## src/rtl/sm4_pkg.sv

```systemverilog
// sm4_pkg: SM4 S-box, linear transform and shared types for the crypt engine
package sm4_pkg;
  typedef logic [31:0] word_t;
  typedef enum logic [1:0] {IDLE, RUN, DONE} state_t;
  localparam int ROUNDS = 32;
  localparam logic [2047:0] SBOX = {
    128'hd690e9fecce13db716b614c228fb2c05, 128'h2b679a762abe04c3aa44132649860699,
    128'h9c4250f491ef987a33540b43edcfac62, 128'he4b31ca9c908e89580df94fa758f3fa6,
    128'h4707a7fcf37317ba83593c19e6854fa8, 128'h686b81b27164da8bf8eb0f4b70569d35,
    128'h1e240e5e6358d1a225227c3b01217887, 128'hd40046579fd327524c3602e7a0c4c89e,
    128'heabf8ad240c738b5a3f7f2cef96115a1, 128'he0ae5da49b341a55ad933230f58cb1e3,
    128'h1df6e22e8266ca60c02923ab0d534e6f, 128'hd5db3745defd8e2f03ff6a726d6c5b51,
    128'h8d1baf92bbddbc7f11d95c411f105ad8, 128'h0ac13188a5cd7bbd2d74d012b8e5b4b0,
    128'h8969974a0c96777e65b9f109c56ec684, 128'h18f07dec3adc4d2079ee5f3ed7cb3948
  };
  function automatic logic [7:0] sbox8(input logic [7:0] x);
    return SBOX[8*(255-int'(x)) +: 8];
  endfunction
  function automatic word_t rotl(input word_t w, input int n);
    return (w << n) | (w >> (32 - n));
  endfunction
  function automatic word_t sm4_L(input word_t b);
    return b ^ rotl(b, 2) ^ rotl(b, 10) ^ rotl(b, 18) ^ rotl(b, 24);
  endfunction
endpackage

```

## src/rtl/sm4_round.sv

```systemverilog
// sm4_round: one combinational SM4 round, shifts the 4-word window by one
module sm4_round
  import sm4_pkg::*;
(
  input  logic [127:0] x_i,
  input  logic [31:0]  rk_i,
  output logic [127:0] x_o
);
  word_t t, s;
  always_comb begin
    t = x_i[95:64] ^ x_i[63:32] ^ x_i[31:0] ^ rk_i;
    s = {sbox8(t[31:24]), sbox8(t[23:16]), sbox8(t[15:8]), sbox8(t[7:0])};
    x_o = {x_i[95:0], x_i[127:96] ^ sm4_L(s)};
  end
endmodule

```

## src/rtl/sm4_crypt_engine.sv

```systemverilog
// sm4_crypt_engine: iterative SM4 encrypt/decrypt core, UNROLL rounds per clock,
// valid/ready on both sides with output backpressure.
module sm4_crypt_engine
  import sm4_pkg::*;
#(
  parameter int UNROLL = 1
) (
  input  logic          CLK_i,
  input  logic          RST_N_i,
  input  logic [1023:0] RK_i,
  input  logic          MODE_i,
  input  logic [127:0]  DAT_i,
  input  logic          IN_VALID_i,
  output logic          IN_READY_o,
  output logic [127:0]  DAT_o,
  output logic          OUT_VALID_o,
  input  logic          OUT_READY_i,
  output logic          BUSY_o
);
  localparam int STEPS = ROUNDS / UNROLL;
  localparam int CNT_W = $clog2(ROUNDS / UNROLL) + 1;
  if (!(UNROLL == 1 || UNROLL == 2 || UNROLL == 4 || UNROLL == 8 || UNROLL == 16 || UNROLL == 32)) begin : g_bad
    $error("sm4_crypt_engine: UNROLL must be 1, 2, 4, 8, 16 or 32");
  end
  state_t             state_q, state_d;
  logic [CNT_W-1:0]   cnt_q, cnt_d;
  logic [127:0]       x_q, x_d;
  logic               mode_q, mode_d;
  logic               accept, handoff;
  word_t              rk_w [ROUNDS];
  logic [127:0]       ch [UNROLL+1];
  for (genvar i = 0; i < ROUNDS; i++) begin : g_rk
    assign rk_w[i] = RK_i[1023-32*i -: 32];
  end
  assign ch[0] = x_q;
  // decrypt walks the keys backwards: 31-r is the bitwise inverse of a 5-bit r
  for (genvar k = 0; k < UNROLL; k++) begin : g_rnd
    logic [4:0] r;
    assign r = 5'(int'(cnt_q) * UNROLL + k);
    sm4_round u_round (.x_i(ch[k]), .rk_i(rk_w[mode_q ? ~r : r]), .x_o(ch[k+1]));
  end
  assign IN_READY_o  = state_q == IDLE || (state_q == DONE && OUT_READY_i);
  assign OUT_VALID_o = state_q == DONE;
  assign BUSY_o      = state_q == RUN;
  assign DAT_o       = OUT_VALID_o ? {x_q[31:0], x_q[63:32], x_q[95:64], x_q[127:96]} : '0;
  assign accept      = IN_VALID_i && IN_READY_o;
  assign handoff     = OUT_VALID_o && OUT_READY_i;
  always_comb begin
    state_d = state_q;
    cnt_d   = cnt_q;
    x_d     = x_q;
    mode_d  = mode_q;
    if (state_q == RUN) begin
      x_d     = ch[UNROLL];
      cnt_d   = cnt_q + 1'b1;
      state_d = cnt_q == CNT_W'(STEPS - 1) ? DONE : RUN;
    end else if (accept) begin
      x_d     = DAT_i;
      mode_d  = MODE_i;
      cnt_d   = '0;
      state_d = RUN;
    end else if (handoff) begin
      state_d = IDLE;
    end
  end
  always_ff @(posedge CLK_i or negedge RST_N_i) begin
    if (!RST_N_i) begin
      state_q <= IDLE;
      cnt_q   <= '0;
      x_q     <= '0;
      mode_q  <= 1'b0;
    end else begin
      state_q <= state_d;
      cnt_q   <= cnt_d;
      x_q     <= x_d;
      mode_q  <= mode_d;
    end
  end
endmodule

```

## config.mk

```make
export PLATFORM = asap7
export DESIGN_NAME = sm4_crypt_engine
export DESIGN_NICKNAME = d
export VERILOG_FILES = /design/src/rtl/sm4_pkg.sv /design/src/rtl/sm4_round.sv /design/src/rtl/sm4_crypt_engine.sv
export SDC_FILE = /design/constraint.sdc
export NUM_CORES = 2
export LEC_CHECK = 0
export ABC_AREA = 1
export ABC_CLOCK_PERIOD_IN_PS = 1080
export BUFFER_PORTS_ARGS = -buffer_cell BUFx2_ASAP7_75t_R
export CAP_MARGIN = 20
export CORE_MARGIN = 3
export CORE_UTILIZATION = 45
export CORNER = BC
export DETAILED_ROUTE_END_ITERATION = 10
export GPL_ROUTABILITY_DRIVEN = 1
export PLACE_DENSITY_LB_ADDON = 0.08
export RECOVER_POWER = 25
export SYNTH_ARGS = -nofsm -noshare
export SYNTH_HDL_FRONTEND = slang
export SYNTH_HIERARCHICAL = 1
export SYNTH_MINIMUM_KEEP_SIZE = 0
export SYNTH_SLANG_ARGS = --single-unit
```

## constraint.sdc

```tcl
# times in ps, capacitances in fF
create_clock -name CLK_i -period 1080 [get_ports CLK_i]
set_input_delay 162 -clock CLK_i [delete_from_list [all_inputs] [get_ports CLK_i]]
set_output_delay 162 -clock CLK_i [all_outputs]
set_load 1 [all_outputs]
```

==> key figures <==
Global routing
  • First-pass GRT wire length: 46.29 mm
  • Gr usage total: about a fifth
  • Vias in the first global route: approximately 58000
  • Pin count of the biggest net entering global routing: 107
  • Total grt overflow: 0

Clock network
  • Reg clk slew, reported paths: ~17 ps
  • Root Buffer: BUFx8
  • Hold Buf Count CTS: 0
  • Post-CTS Setup Bufs: 0
  • H-tree depth: 4
  • CTS max path bufs: 2
  • Worst-Skew Late Latency: about 69 ps
  • Post_cts resized: 0
  • Total CTS buffers: 17
  • CTS tree: done
  • TritonCTS Sinks: ~140

Floorplan
  • Die X: about 45 um
  • Num ports: 1288
  • Row cnt: between 100 and 150
  • Starting density of the core: around 45%
  • Core Area: around 1500 sq um
  • Chip Height: about 45 um
  • Die footprint: approximately 2000 sq um

Cells and area
  • N_diodes: 0
  • Most frequent cells in the layout: 1289 x BUFx2, 1262 x OAI21x1, 1178 x AOI21x1, 863 x NAND2x1, 666 x NOR2x1
  • Nets: 8513
  • Fill count: 9266
  • Area grow syn2layout: 9.791%
  • Share of cells above drive strength 1: 27.34%
  • Commonest non-fill, non-tap cell in the layout: BUFx2
  • Util after Layout: 49.76%
  • Finished Layout Cells: 7732

Timing
  • Final Skew: just over 10 ps
  • RSZ-0062 raised after global routing: false
  • Fin Setup TNS: 0 ps
  • Pins Over Slew Limit: between 100 and 150
  • Final-report hold violation count: 0
  • Relative slew slack: -63.25%
  • Final setup fails: 0
  • Fin crit period: approximately 860 ps
  • Peak Freq: 1.157 GHz
  • Worst Tran Pin Value: roughly 520 ps
  • Final cycle utilization of the critical path: between 70% and 80%

Detailed routing
  • WL M4: 6.902 mm
  • Wire per inst: approximately 4.6 um
  • Wire length on M2: ~11 mm
  • DRC viols: 0
  • Final WL: ~35 mm
  • Top Layer Used: M7
  • Number of DRC markers in iteration 0: 1231
  • Via count: approximately 67000
  • WL M3: between 10 and 15 mm
  • DRT antenna net count: 0
  • Routed vias/inst: 8.682
  • Drt first pass iters: 5

Setup path
  • Critical Path Stages: 26
  • Critical path data arrival time: around 900 ps
  • Crit-path leading delay family: buffers and inverters
  • Reg2Reg Depth: 26
  • Worst Path Buf+Inv: 5
  • Critical path's most frequent cell: OAI21x1
  • CP Launch Type: register
  • Critical path class: register to register
  • Slowest Stage Delay on Critical Path: approximately 83 ps
  • Worst Path Required: approximately 1100 ps
  • Max FO, Critical Path: 46
  • Worst setup EP type: register
  • Slowest stage cell on the critical path: XOR2x2

Min path
  • Hold Path Class: register to register
  • Min-Delay Path Depth: 2

Synth
  • Main synth FF type: DFFASRHQNx1
  • Largest area contributor in the synthesized netlist: OAI21x1
  • Synth unique cells: 40
  • Synth top area share: approximately a fifth
  • Syn Inst Count: 6432
  • Mean Syn Cell Area: approximately 0.11 sq um
  • Synthesis-stage register bit count: approximately 140
  • Yosys warning count: 33
  • Synth top area cells: OAI21x1 21%, AOI21x1 20%, NAND2x1 11%
  • Mapped cell area: ~700 sq um
  • Ys async rst share: 100.0%
  • Post-synthesis sequential area ratio: under 10%

Placement
  • Placed insts: a little under 8000
  • IO buf count: 1287
  • Final HPWL DP: 29.37 mm
  • Gpl congestion: between 0.6 and 0.7

Power and ir drop
  • Leak pwr: around 470 nW
  • Pwr/cell area: between 1500 and 2000 nW/um^2
  • PnR Total Power: about 1.2 mW
  • Worst IR Drop VDD: roughly 1.3 mV

Outcome
  • Failing checks: max-capacitance violations, max-slew violations
  • Run status: finished with violations

Job
  • # Max-Cap Violations: 1
[cells by family (layout without fill, tap and decap cells)]
group | after synthesis | after routing | share of synthesized area [%]
other | 1 | 137 | 0.006261
XOR/XNOR | 250 | 250 | 5.838
flip-flops | 137 | 137 | 7.434
buffers and inverters | 986 | 1787 | 11.39
AO/OA/AOI/OAI | 2906 | 2906 | 46.89
AND/OR/NAND/NOR | 2152 | 2152 | 28.44
[per-stage QoR]
step,worst slack [ps],instance area (sq um),hold WS [ps]
after CTS,238.8,766.7,51.06
after floorplan,528.6,704.5,47.90
after global routing,202.7,767.0,54.22
after detailed placement,246.8,759.0,50.53
final,216.0,767.0,52.05
after global placement,251.8,759.0,50.04
[power by group]
part / leakage [nW] / switching (mW) / internal [mW]
sequential: 13.7 / 0 / 0.104
clock: 6.58 / 0.117 / 0.157
combinational: 453 / 0.463 / 0.332
[layout make-up]
type	instances	area, sq um	area share, %
Tie cell	137	5.992	0.7813
Sequential cell	137	51.93	6.771
Clock buffer	19	5.555	0.7243
Clock inverter	13	2.129	0.2776
Tap cell	363	10.59	1.380
Inverter	337	15.18	1.979
Multi-Input combinational cell	5308	567.1	73.94
Timing Repair Buffer	1418	108.5	14.14
[cells in the mapped netlist (2+ instances only)]
master and count:
AOI211x1 8, XOR2x2 136, OR3x1 3, NAND3x1 51
AND3x1 287, OR2x2 4, OAI22x1 2, NAND2x2 73
XNOR2x2 67, INVx1 322, BUFx5 10, DFFASRHQNx1 137
NOR3x1 4, BUFx4f 32, XNOR2x1 9, BUFx12f 57
BUFx3 90, INVx2 14, NOR2x2 36, OAI21x1 1262
AO32x1 3, AND2x2 162, OA21x2 59, XOR2x1 38
NAND2x1 864, NOR2x1 666, AO21x1 386, AOI22x1 4
BUFx4 10, BUFx6f 42, BUFx2 408, AOI21x1 1178
[final timing paths]
kind                                       from              endpoint  slack, ps
setup / recovery             mode_q$_DFFE_PN0P_   x_q[21]$_DFFE_PN0P_        216
hold / removal             cnt_q[5]$_DFFE_PN0P_  cnt_q[5]$_DFFE_PN0P_         52
setup reg to reg             mode_q$_DFFE_PN0P_   x_q[21]$_DFFE_PN0P_        216
hold reg to reg            cnt_q[5]$_DFFE_PN0P_  cnt_q[5]$_DFFE_PN0P_         52
max in group asynchronous               RST_N_i  x_q[106]$_DFFE_PN0P_        704
min in group asynchronous               RST_N_i   x_q[55]$_DFFE_PN0P_        114
[tightest hold or removal path, stage by stage, from the launching register on]
cell and delay, ps:
DFFASRHQNx1 43, INVx1 8, AO21x1 14
[per-layer routing]
layer	GRT usage [%]	vias to the layer above
M4	16.06	1103
M6	0.3129	12
M2	37.33	36552
M5	10.83	38
M7	0	-
M3	33.29	6183
M1	-	23244
[flip-flops by register name, indices dropped and copies added (netlist names)]
signal	flops
cnt_q	6
mode_q	1
state_q	2
x_q	128
Power figures use the tool's default switching activity.
